[src/rtl/corefifo_gray_bin_pipe_if.sv]
// rtl/corefifo_gray_bin_pipe_if.sv - handshake bundle for the Gray/binary pointer converter
// Input beat (valid/ready/dir/data) and output beat (valid/ready/data/dir) of one converter.
interface corefifo_gray_bin_pipe_if #(
  parameter int ADDRWIDTH = 3
);
  logic                 in_valid;
  logic                 in_ready;
  logic                 dir_sel;
  logic [ADDRWIDTH:0]   data_in;
  logic                 out_valid;
  logic                 out_ready;
  logic [ADDRWIDTH:0]   data_out;
  logic                 out_dir;

  modport master (
    output in_valid, dir_sel, data_in, out_ready,
    input  in_ready, out_valid, data_out, out_dir
  );

  modport slave (
    input  in_valid, dir_sel, data_in, out_ready,
    output in_ready, out_valid, data_out, out_dir
  );
endinterface

[src/rtl/corefifo_gray_bin_pipe.sv]
// rtl/corefifo_gray_bin_pipe.sv - pipelined handshaked Gray<->binary pointer converter
// Converts in stage 0, later stages only delay; optional Gray single-step checker on accept.
module corefifo_gray_bin_pipe #(
  parameter int ADDRWIDTH   = 3,
  parameter int PIPE_STAGES = 2,
  parameter int STEP_CHECK  = 1
) (
  input  logic                       clk,
  input  logic                       rstn,
  input  logic                       sync_clr,
  corefifo_gray_bin_pipe_if.slave    bus,
  output logic                       step_err,
  output logic [7:0]                 step_cnt
);

  localparam int W    = ADDRWIDTH + 1;
  localparam int LAST = PIPE_STAGES - 1;

  function automatic logic [W-1:0] gray2bin(input logic [W-1:0] g);
    logic [W-1:0] b;
    b[W-1] = g[W-1];
    for (int i = W - 2; i >= 0; i--) begin
      b[i] = b[i+1] ^ g[i];
    end
    return b;
  endfunction

  function automatic logic [W-1:0] bin2gray(input logic [W-1:0] b);
    return b ^ (b >> 1);
  endfunction

  logic [PIPE_STAGES-1:0] vld;
  logic [PIPE_STAGES-1:0] dir;
  logic [W-1:0]           data [PIPE_STAGES];
  logic                   adv;
  logic [W-1:0]           conv;

  // Whole pipe moves as one shift register; it only stalls when the output beat is stuck.
  assign adv          = !vld[LAST] || bus.out_ready;
  assign bus.in_ready = adv;
  assign conv         = bus.dir_sel ? bin2gray(bus.data_in) : gray2bin(bus.data_in);

  always_ff @(posedge clk or negedge rstn) begin
    if (!rstn) begin
      vld <= '0;
      dir <= '0;
      for (int k = 0; k < PIPE_STAGES; k++) begin
        data[k] <= '0;
      end
    end else if (adv) begin
      vld[0]  <= bus.in_valid;
      dir[0]  <= bus.dir_sel;
      data[0] <= conv;
      for (int k = 1; k < PIPE_STAGES; k++) begin
        vld[k]  <= vld[k-1];
        dir[k]  <= dir[k-1];
        data[k] <= data[k-1];
      end
    end
  end

  assign bus.out_valid = vld[LAST];
  assign bus.out_dir   = dir[LAST];
  assign bus.data_out  = data[LAST];

  generate
    if (STEP_CHECK != 0) begin : g_step
      logic [W-1:0] g_prev;
      logic [W-1:0] g_cur;
      logic         hist_vld;
      logic         accept;
      logic         bad_step;
      logic         err_q;
      logic [7:0]   cnt_q;

      // Both directions are judged in the Gray domain, where a healthy pointer moves one bit.
      assign g_cur    = bus.dir_sel ? bin2gray(bus.data_in) : bus.data_in;
      assign accept   = bus.in_valid && adv;
      assign bad_step = hist_vld && ($countones(g_cur ^ g_prev) != 1);

      always_ff @(posedge clk or negedge rstn) begin
        if (!rstn) begin
          g_prev   <= '0;
          hist_vld <= 1'b0;
          err_q    <= 1'b0;
          cnt_q    <= '0;
        end else if (sync_clr) begin
          err_q    <= 1'b0;
          cnt_q    <= '0;
          hist_vld <= accept;
          if (accept) begin
            g_prev <= g_cur;
          end
        end else if (accept) begin
          g_prev   <= g_cur;
          hist_vld <= 1'b1;
          if (bad_step) begin
            err_q <= 1'b1;
            if (cnt_q != 8'hFF) begin
              cnt_q <= cnt_q + 8'd1;
            end
          end
        end
      end

      assign step_err = err_q;
      assign step_cnt = cnt_q;
    end else begin : g_nostep
      assign step_err = 1'b0;
      assign step_cnt = '0;
    end
  endgenerate

endmodule

[src/flat_wrapper.sv]
// flat-port wrapper written by rule: the top's interface ports become plain ports
module corefifo_gray_bin_pipe_flat 
#(
  parameter int ADDRWIDTH   = 3,
  parameter int PIPE_STAGES = 2,
  parameter int STEP_CHECK  = 1
)
  (clk, rstn, sync_clr, step_err, step_cnt, bus_in_valid, bus_dir_sel, bus_data_in, bus_out_ready, bus_in_ready, bus_out_valid, bus_data_out, bus_out_dir);
  corefifo_gray_bin_pipe_if #(.ADDRWIDTH(ADDRWIDTH)) bus_i ();
  input  logic clk;
  input  logic rstn;
  input  logic sync_clr;
  output logic step_err;
  output logic [7:0] step_cnt;
  input wire logic [$bits(bus_i.in_valid)-1:0] bus_in_valid;
  input wire logic [$bits(bus_i.dir_sel)-1:0] bus_dir_sel;
  input wire logic [$bits(bus_i.data_in)-1:0] bus_data_in;
  input wire logic [$bits(bus_i.out_ready)-1:0] bus_out_ready;
  output wire logic [$bits(bus_i.in_ready)-1:0] bus_in_ready;
  output wire logic [$bits(bus_i.out_valid)-1:0] bus_out_valid;
  output wire logic [$bits(bus_i.data_out)-1:0] bus_data_out;
  output wire logic [$bits(bus_i.out_dir)-1:0] bus_out_dir;
  assign bus_i.in_valid = bus_in_valid;
  assign bus_i.dir_sel = bus_dir_sel;
  assign bus_i.data_in = bus_data_in;
  assign bus_i.out_ready = bus_out_ready;
  assign bus_in_ready = bus_i.in_ready;
  assign bus_out_valid = bus_i.out_valid;
  assign bus_data_out = bus_i.data_out;
  assign bus_out_dir = bus_i.out_dir;
  corefifo_gray_bin_pipe #(.ADDRWIDTH(ADDRWIDTH), .PIPE_STAGES(PIPE_STAGES), .STEP_CHECK(STEP_CHECK)) u_core (.clk(clk), .rstn(rstn), .sync_clr(sync_clr), .bus(bus_i), .step_err(step_err), .step_cnt(step_cnt));
endmodule
[config.mk]
export PLATFORM = asap7
export DESIGN_NAME = corefifo_gray_bin_pipe_flat
export DESIGN_NICKNAME = d
export VERILOG_FILES = /design/src/rtl/corefifo_gray_bin_pipe_if.sv /design/src/rtl/corefifo_gray_bin_pipe.sv /design/src/flat_wrapper.sv
export SDC_FILE = /design/constraint.sdc
export NUM_CORES = 1
export LEC_CHECK = 0
export BUFFER_PORTS_ARGS = -buffer_cell BUFx2_ASAP7_75t_R
export CAP_MARGIN = 5
export CORE_UTILIZATION = 25
export CORNER = TC
export DETAILED_ROUTE_END_ITERATION = 8
export PLACE_DENSITY_LB_ADDON = 0.15
export SETUP_SLACK_MARGIN = 5.0
export SYNTH_ARGS = -nofsm -noshare
export SYNTH_HDL_FRONTEND = slang
export SYNTH_SLANG_ARGS = --single-unit
[constraint.sdc]
# times in ps, capacitances in fF
create_clock -name clk -period 310 [get_ports clk]
set_clock_uncertainty 15 [all_clocks]
set_input_delay 15.5 -clock clk [delete_from_list [all_inputs] [get_ports clk]]
set_output_delay 15.5 -clock clk [all_outputs]
set_load 2 [all_outputs]
==> metrics, run 1 <==
P_leak 19.2 nW; Bufs and invs on worst path 0; CP Capture Type flop; gp weighted congestion 0.535; DRC errors left 0; pre-CTS WS -4.55 ps; worst hold path type in -> reg; Setup crit end u_core.step_cnt[2]$_DFFE_PN0P_; Post-Route WL 392 um; Syn. warnings 1; number of max-cap violations 0; first-pass GRT wire length 682 um; CP max FO 5; Tot Pwr 0.247 mW; die width 11.3 um; CP arrival 342 ps; Final ANT Viol Nets 0; H-tree levels 1; worst setup path class reg -> reg; launch point of the worst path u_core.g_step.g_prev[2]$_DFFE_PN0P_; relative slew slack 0.637; Worst-Margin Slew 116 ps; Post-layout nets 237; Crit path required time 333 ps; PortBufs 25; Fin. Hold Viols 0; Critical Path Stages 7; Synth area leader DFFASRHQNx1; overall via count from detail_route 1482; outcome finished, violations left; Post-Layout Cell Count 294; unrepaired setup endpoints after global routing yes; routed length per instance 1.33 um; reg2reg start u_core.g_step.g_prev[2]$_DFFE_PN0P_; Starting Density 0.255; total core area 85.3 um2; grt ovf 0; ranking of synthesized cells by area DFFASRHQNx1 45%, OA21x2 4.2%, INVx1 4.0%; Netlist Area Pre-Place 21.7 um2; Clock Latency Late Sink 51 ps; initial DRC count 15; post-route setup TNS -36.5 ps; critical path's top delay family compound AO/OA/AOI/OAI gates; CTS Buf Count 3; drt via density 5.04; failing checks setup timing; Syn Inst Count 151; full die area 128 um2; CTS Sinks 26; Root Driver BUFx2; GRT Resource Usage Total 0.0416; post-synthesis cell type count 31; pins over their slew limit 0; DP Cell Count 270; worst-path cell chain XOR2x1, XNOR2x1, OA21x2, AND4x2, AOI211x1, AND5x1, AO21x2; vias in the first global route 1556; FF-to-FF End u_core.step_cnt[2]$_DFFE_PN0P_; Setup Viol. Count Final 5; syn_area_per_cell 0.144 um2; setup ws final -9.80 ps; CP startpoint kind flop; minimum clock period 320 ps; fraction of layout cells with a size suffix above 1 0.398; Pre-Repair DR Iteration Count 2; Power per Cell Area 8570 mW/mm2; CTS tree built; largest net degree at the start of global routing 27; io pins 26; worst hold slack 3.61 ps; Clock Path Buffers 2; flop2flop setup slack -10 ps; Synth top area share 0.453; sequential cell area fraction in the yosys report 0.453; Worst VDD drop 2160 uV; crit share post-route 1.03; Fmax achieved 3130 MHz; biggest cell delay along the critical path 74 ps; Clock Pin Slew Worst Setup and Hold Paths 45 ps; Die Y 11.3 um; synthesis-to-finish area growth 32.3%; Yosys reg bits 26; antenna cells 0; hpwl dp 291 um; row cnt 34; reg2reg path depth 7; Worst path slowest cell DFFASRHQNx1
[power by group]
group          switching (mW)  internal [mW]  total, mW
combinational          0.0468         0.0472     0.0940
clock                  0.0304         0.0209     0.0513
sequential            0.00892         0.0924      0.101
[per-layer routing]
metal | GRT usage | routed length (um) | share of wire | vias up
M7 | 0 | 0 | 0 | -
M6 | 0 | 0 | 0 | 0
M5 | 0.0187 | 21 | 0.054 | 0
M4 | 0.0109 | 21 | 0.054 | 22
M3 | 0.0819 | 185 | 0.47 | 51
M2 | 0.0920 | 163 | 0.42 | 801
M1 | - | - | - | 608
[cells in the mapped netlist (all sizes together)]
library cell / count
AO21: 12
AO211: 1
AND5: 2
OA21: 9
XNOR2: 9
TIEHI: 1
AND2: 6
INV: 21
NAND2: 10
BUF: 7
OA211: 1
AOI211: 1
OR5: 2
AOI21: 4
NOR3: 1
NOR2: 9
DFFASRHQN: 26
AND4: 2
OR3: 10
XOR2: 3
OR2: 2
OAI21: 4
AND3: 8
[sequential cells by signal, summed over array words and instances, names as in the netlist]
name and count:
u_core.step_cnt 8, u_core.bus.data_out 4, u_core.data 4, u_core.g_step.g_prev 4, u_core.dir 2, u_core.vld 2, u_core.g_step.hist_vld 1, u_core.step_err 1
[stage by stage]
stage	utilization	cell area (um2)
finish	0.337	28.8
global route	0.337	28.8
CTS	0.337	28.7
detailed placement	0.315	26.9
global placement	0.315	26.9
floorplan	-	22.9
[cell families (layout without fill, tap and decap cells)]
| group | count (synthesis) | count (layout) | synth area share |
|---|---|---|---|
| DFF | 26 | 26 | 0.453 |
| buffers and inverters | 28 | 78 | 0.0664 |
| xor gates and xnor gates | 12 | 12 | 0.0926 |
| AOI/OAI and AO/OA | 32 | 32 | 0.160 |
| other | 1 | 26 | 0.00201 |
| and+or+nand+nor | 52 | 52 | 0.226 |
[worst register-to-register path: cells and delay by family, from the launching register on]
| family | cells | stage delay (ps) |
|---|---|---|
| xor gates and xnor gates | 2 | 67 |
| DFF | 1 | 74 |
| AOI/OAI and AO/OA | 3 | 79 |
| and+or+nand+nor | 2 | 71 |
[cell type report]
cell class	count	area, um2
tie	26	1.14
tap	68	1.98
fill	464	56.5
sequential	26	9.86
inverter	21	0.933
timing repair buffer	53	4.01
multi-input combinational	96	10.5
clock buffer	4	0.394
[what timing repair did]
item	in CTS	in global routing
setup buffers	2	0
pin swaps	6	3
endpoints found under the setup margin	8	8
resized for setup	0	0
hold buffers	17	1
endpoints found under the hold margin	43	1
cloned	0	0
[placed cells by master, fill, tap and decap left out, types with 2 or more instances in the layout]
| cell | n |
|---|---|
| OAI21x1 | 4 |
| OR3x1 | 10 |
| AND3x1 | 7 |
| BUFx2 | 46 |
| DFFASRHQNx1 | 26 |
| XOR2x2 | 2 |
| OR2x2 | 2 |
| OA21x2 | 9 |
| XNOR2x1 | 5 |
| NAND2x1 | 9 |
| TIEHIx1 | 26 |
| BUFx3 | 10 |
| AND2x2 | 5 |
| INVx1 | 20 |
| XNOR2x2 | 4 |
| NOR2x1 | 8 |
| AND5x1 | 2 |
| AO21x1 | 9 |
| AOI21x1 | 4 |
| OR5x1 | 2 |
| AO21x2 | 3 |
[how the worst min path moves through the flow]
stage                   start                                  end  slack (ps)  cells past startpoint
3_5_place_dp             rstn           u_core.data[6]$_DFFE_PN0P_          25                      1
6_report       bus_data_in[3]  u_core.g_step.g_prev[3]$_DFFE_PN0P_           4                      4
5_1_grt        bus_data_in[1]  u_core.g_step.g_prev[1]$_DFFE_PN0P_           1                      4
4_1_cts           bus_dir_sel            u_core.dir[0]$_DFFE_PN0P_         0.2                      4
3_3_place_gp             rstn           u_core.data[6]$_DFFE_PN0P_          25                      1
2_1_floorplan            rstn   u_core.bus.data_out[0]$_DFFE_PN0P_         -21                      0
No activity file was read; power rests on OpenSTA's default activity.
==> run 2, diff against run 1 <==
CTS_BUF_LIST = BUFx4_ASAP7_75t_R   (was unset)
SKIP_CTS_REPAIR_TIMING = 1   (was unset)
==> run 2 against run 1 <==
The run still ends with setup timing unresolved. Clock-buffer cell count down 1. Via count up 0.94%. Wire length up 0.51%. Register-to-register slack better by 2 ps. Global-route usage down 0.16 points. Critical path type unchanged. Critical endpoint is now u_core.step_cnt[5]$_DFFE_PN0P_.
==> metrics, run 2 (same netlist as run 1, synthesis figures left out) <==
outcome finished, violations left; failing checks setup timing; worst hold slack 4.49 ps; M4 routed WL 24 um; first-pass GRT wire length 656 um; Final ANT Viol Nets 0; Fin. Hold Viols 0; Fmax achieved 3140 MHz; die width 11.3 um; H-tree levels 1; M3 WL 187 um; most frequent cells in the layout 42 x BUFx2, 26 x DFFASRHQNx1, 26 x TIEHIx1; full die area 128 um2; routed length per instance 1.35 um; antenna cells 0; relative slew slack 0.637; max reg flops 8; CP max FO 5; setup ws final -8.00 ps; total core area 85.3 um2; PortBufs 25; wire length on M2 161 um; initial DRC count 17; Sequential cell area 9.86 um2; fraction of layout cells with a size suffix above 1 0.393; pre-CTS WS -4.55 ps; hpwl dp 291 um; gp weighted congestion 0.535; Pre-Repair DR Iteration Count 2; largest net degree at the start of global routing 27; Post-layout nets 235; Crit path required time 334 ps; minimum clock period 318 ps; Clock Latency Late Sink 54 ps; Highest Signal Layer M5; row cnt 34; Worst VDD drop 1860 uV; area of the multi-input gates 10.5 um2; Fillers 458; Root Driver BUFx4; CP Capture Type flop; Clock Pin Slew Worst Setup and Hold Paths 28 ps; DRC errors left 0; overall via count from detail_route 1496; CTS tree built; io pins 26; Power per Cell Area 8530 mW/mm2; GRT Resource Usage Total 0.0400; Clock Path Buffers 2; pins over their slew limit 0; Starting Density 0.255; CTS Buf Count 3; crit share post-route 1.03; most common cell after layout, fill and taps aside BUFx2; worst setup path class reg -> reg; flop2flop setup slack -8 ps; CP startpoint kind flop; CTS Sinks 26; vias in the first global route 1471; unrepaired setup endpoints after global routing yes; Worst-Margin Slew 116 ps; Die Y 11.3 um; number of max-cap violations 0; Post-Route WL 394 um; grt ovf 0; synthesis-to-finish area growth 31.5%; worst hold path type in -> reg; P_leak 19.0 nW; CP arrival 342 ps; drt via density 5.12; Setup Viol. Count Final 4
-- run 2: power by group --
| part | leakage [nW] | total, mW | switching, mW | internal, mW |
|---|---|---|---|---|
| Clock | 0.409 | 0.0494 | 0.0308 | 0.0186 |
| Sequential | 4.36 | 0.102 | 0.00897 | 0.0928 |
| Combinational | 14.2 | 0.0925 | 0.0465 | 0.0460 |
-- run 2: layout make-up --
| class | count | area share |
|---|---|---|
| clock buffer | 3 | 0.0107 |
| clock inverter | 1 | 0.00204 |
| inverter | 21 | 0.0327 |
| multi-input combinational | 96 | 0.366 |
| sequential | 26 | 0.345 |
| tap | 68 | 0.0694 |
| tie | 26 | 0.0398 |
| timing repair buffer | 51 | 0.135 |
-- run 2: stage by stage --
| stage | power [mW] | std cells | util | TNS [ps] | area [um2] |
|---|---|---|---|---|---|
| after floorplan | 0.173 | 176 | - | -0.479 | 22.9 |
| after global placement | 0.192 | 270 | 0.315 | -0.558 | 26.9 |
| after detailed placement | 0.192 | 270 | 0.315 | -15.6 | 26.9 |
| after CTS | 0.241 | 274 | 0.320 | -38.5 | 27.3 |
| after global routing | 0.255 | 292 | 0.335 | -84.5 | 28.6 |
| final | 0.244 | 292 | 0.335 | -24.4 | 28.6 |
-- run 2: routing by layer --
metal  vias to the layer above  track usage
M1                         604            -
M2                         814       0.0899
M3                          56       0.0770
M4                          22       0.0116
M5                           0       0.0177
M6                           0            0
M7                           -            0
-- run 2: final timing paths --
path | startpoint | end | depth (start not counted)
worst max-delay path | u_core.g_step.g_prev[2]$_DFFE_PN0P_ | u_core.step_cnt[5]$_DFFE_PN0P_ | 7
worst min-delay path | bus_data_in[1] | u_core.g_step.g_prev[1]$_DFFE_PN0P_ | 4
worst min register to register | u_core.vld[0]$_DFFE_PN0P_ | u_core.vld[1]$_DFFE_PN0P_ | 1
min in group asynchronous | rstn | u_core.data[6]$_DFFE_PN0P_ | 4
worst max register to register | u_core.g_step.g_prev[2]$_DFFE_PN0P_ | u_core.step_cnt[5]$_DFFE_PN0P_ | 7
max in group asynchronous | rstn | u_core.step_cnt[4]$_DFFE_PN0P_ | 4
-- run 2: critical path, cell delays in order, from the launching register on --
cell,delay (ps)
DFFASRHQNx1,69
XOR2x1,34
XNOR2x1,30
OA21x2,26
AND4x2,44
AO211x2,32
OR5x1,23
AND3x2,27
==> run 3, diff against run 2 <==
PLACE_DENSITY_LB_ADDON = 0.2   (was 0.15)
RECOVER_POWER = 25   (was unset)
==> run 3 against run 2 <==
The flow finishes with violations (hold timing, setup timing). Clock power barely moved. Core utilization down 0.068 points. Total power up 0.29%. Worst hold slack got worse by 5.9 ps. Wire length down 1.5%. Register-to-register slack improved by 2 ps. Highest routed layer unchanged. Cell area down 0.20%. Critical path depth unchanged.
==> metrics, run 3 (same netlist as run 1, synthesis figures left out) <==
CP startpoint kind flop; CTS tree built; DRC errors left 0; Clock Latency Late Sink 54 ps; Post-layout nets 234; Cells on Worst Hold Path 4; worst hold path type in -> reg; antenna cells 0; CP Capture Type flop; worst-path cell chain XOR2x1, XNOR2x1, OA21x2, AND4x2, AO211x2, OR5x1, AND3x2; Starting Density 0.255; full die area 128 um2; flop2flop setup slack -6 ps; worst hold slack -1.42 ps; Post-Route WL 388 um; row cnt 34; total core area 85.3 um2; relative slew slack 0.645; PortBufs 25; Crit path required time 336 ps; most frequent cells in the layout 40 x BUFx2, 26 x DFFASRHQNx1, 26 x TIEHIx1; overall via count from detail_route 1511; Setup Viol. Count Final 5; worst setup path class reg -> reg; Worst path slowest cell DFFASRHQNx1; crit share post-route 1.02; unrepaired setup endpoints after global routing yes; routed length per instance 1.33 um; die width 11.3 um; design area 28.5 um2; CP max FO 5; Bufs and invs on worst path 0; Worst-Margin Slew 113 ps; initial DRC count 11; io pins 26; Fin. Hold Viols 2; reg2reg start u_core.g_step.g_prev[2]$_DFFE_PN0P_; minimum clock period 316 ps; Clock Pin Slew Worst Setup and Hold Paths 28 ps; Die Y 11.3 um; reg2reg path depth 7; setup ws final -6.19 ps; Pre-Repair DR Iteration Count 2; P_leak 19.0 nW; biggest cell delay along the critical path 69 ps; critical path's top delay family simple AND/OR/NAND/NOR gates; CTS Sinks 26; number of max-cap violations 0; GRT Resource Usage Total 0.0377; DP Area 27.1 um2; largest net degree at the start of global routing 27; fraction of layout cells with a size suffix above 1 0.390; vias in the first global route 1429; most common cell after layout, fill and taps aside BUFx2; max reg flops 8; grt ovf 0; CP arrival 343 ps; Final ANT Viol Nets 0; FF-to-FF End u_core.step_cnt[5]$_DFFE_PN0P_; HP Start bus_in_valid; first-pass GRT wire length 620 um; failing checks hold timing, setup timing; synthesis-to-finish area growth 31.2%; Fmax achieved 3160 MHz; Power per Cell Area 8570 mW/mm2; hpwl dp 292 um; drt via density 5.19; gp weighted congestion 0.521; Worst VDD drop 1820 uV; CTS Buf Count 3; outcome finished, violations left; Clock Path Buffers 2; H-tree levels 1; Hold Crit Endpoint u_core.g_step.g_prev[1]$_DFFE_PN0P_; Fillers 436; pins over their slew limit 0; Root Driver BUFx4; Finished Core Util 0.334
run 3: cell count changes in the layout (fill, tap and decap cells not counted), sizes merged:
cell	before	now
BUF	54	53
run 3: worst max-delay path by stage:
stage | startpoint | endpoint | slack [ps] | cells past startpoint
floorplan | u_core.g_step.g_prev[2]$_DFFE_PN0P_ | u_core.step_cnt[5]$_DFFE_PN0P_ | -0.5 | 7
global placement | u_core.g_step.g_prev[2]$_DFFE_PN0P_ | u_core.step_cnt[5]$_DFFE_PN0P_ | -0.8 | 7
detailed placement | u_core.g_step.g_prev[2]$_DFFE_PN0P_ | u_core.step_cnt[5]$_DFFE_PN0P_ | -5 | 7
CTS | u_core.g_step.g_prev[2]$_DFFE_PN0P_ | u_core.step_cnt[2]$_DFFE_PN0P_ | -7 | 7
global route | u_core.g_step.g_prev[2]$_DFFE_PN0P_ | u_core.step_cnt[2]$_DFFE_PN0P_ | -14 | 7
finish | u_core.g_step.g_prev[2]$_DFFE_PN0P_ | u_core.step_cnt[5]$_DFFE_PN0P_ | -6 | 7
run 3: where the power goes:
group          internal [mW]  switching [mW]
combinational         0.0463          0.0467
clock                 0.0186          0.0311
sequential            0.0928         0.00894
run 3: routing by layer:
metal / global-route usage / routed length (um) / vias to the layer above
M3: 0.0748 / 187 / 52
M2: 0.0848 / 159 / 840
M4: 0.00771 / 21 / 18
M7: 0 / 0 / -
M5: 0.0170 / 19 / 0
M1: - / - / 601
M6: 0 / 0 / 0
run 3: layout make-up:
| cell class | count | area [um2] | area share |
|---|---|---|---|
| clock buffers | 3 | 0.306 | 0.0107 |
| multi-input cells | 96 | 10.5 | 0.367 |
| inverters | 21 | 0.933 | 0.0327 |
| flip-flops and latches | 26 | 9.86 | 0.346 |
| well taps | 68 | 1.98 | 0.0695 |
| clock inverters | 1 | 0.0583 | 0.00204 |
| tie cells | 26 | 1.14 | 0.0399 |
| repair buffers | 50 | 3.79 | 0.133 |
run 3: stage by stage:
stage	cells	worst slack (ps)	total power, mW	setup TNS (ps)
6_report	291	-6.19	0.244	-18.6
2_1_floorplan	176	-0.479	0.173	-0.479
4_1_cts	276	-6.87	0.244	-21.9
3_5_place_dp	272	-5.49	0.195	-15.3
3_3_place_gp	272	-0.827	0.194	-0.827
5_1_grt	291	-13.9	0.253	-67.4
run 3: tightest hold or removal path, cell delays in order:
cell,delay [ps]
BUFx2,13
BUFx2,22
AND3x1,26
AOI21x1,8
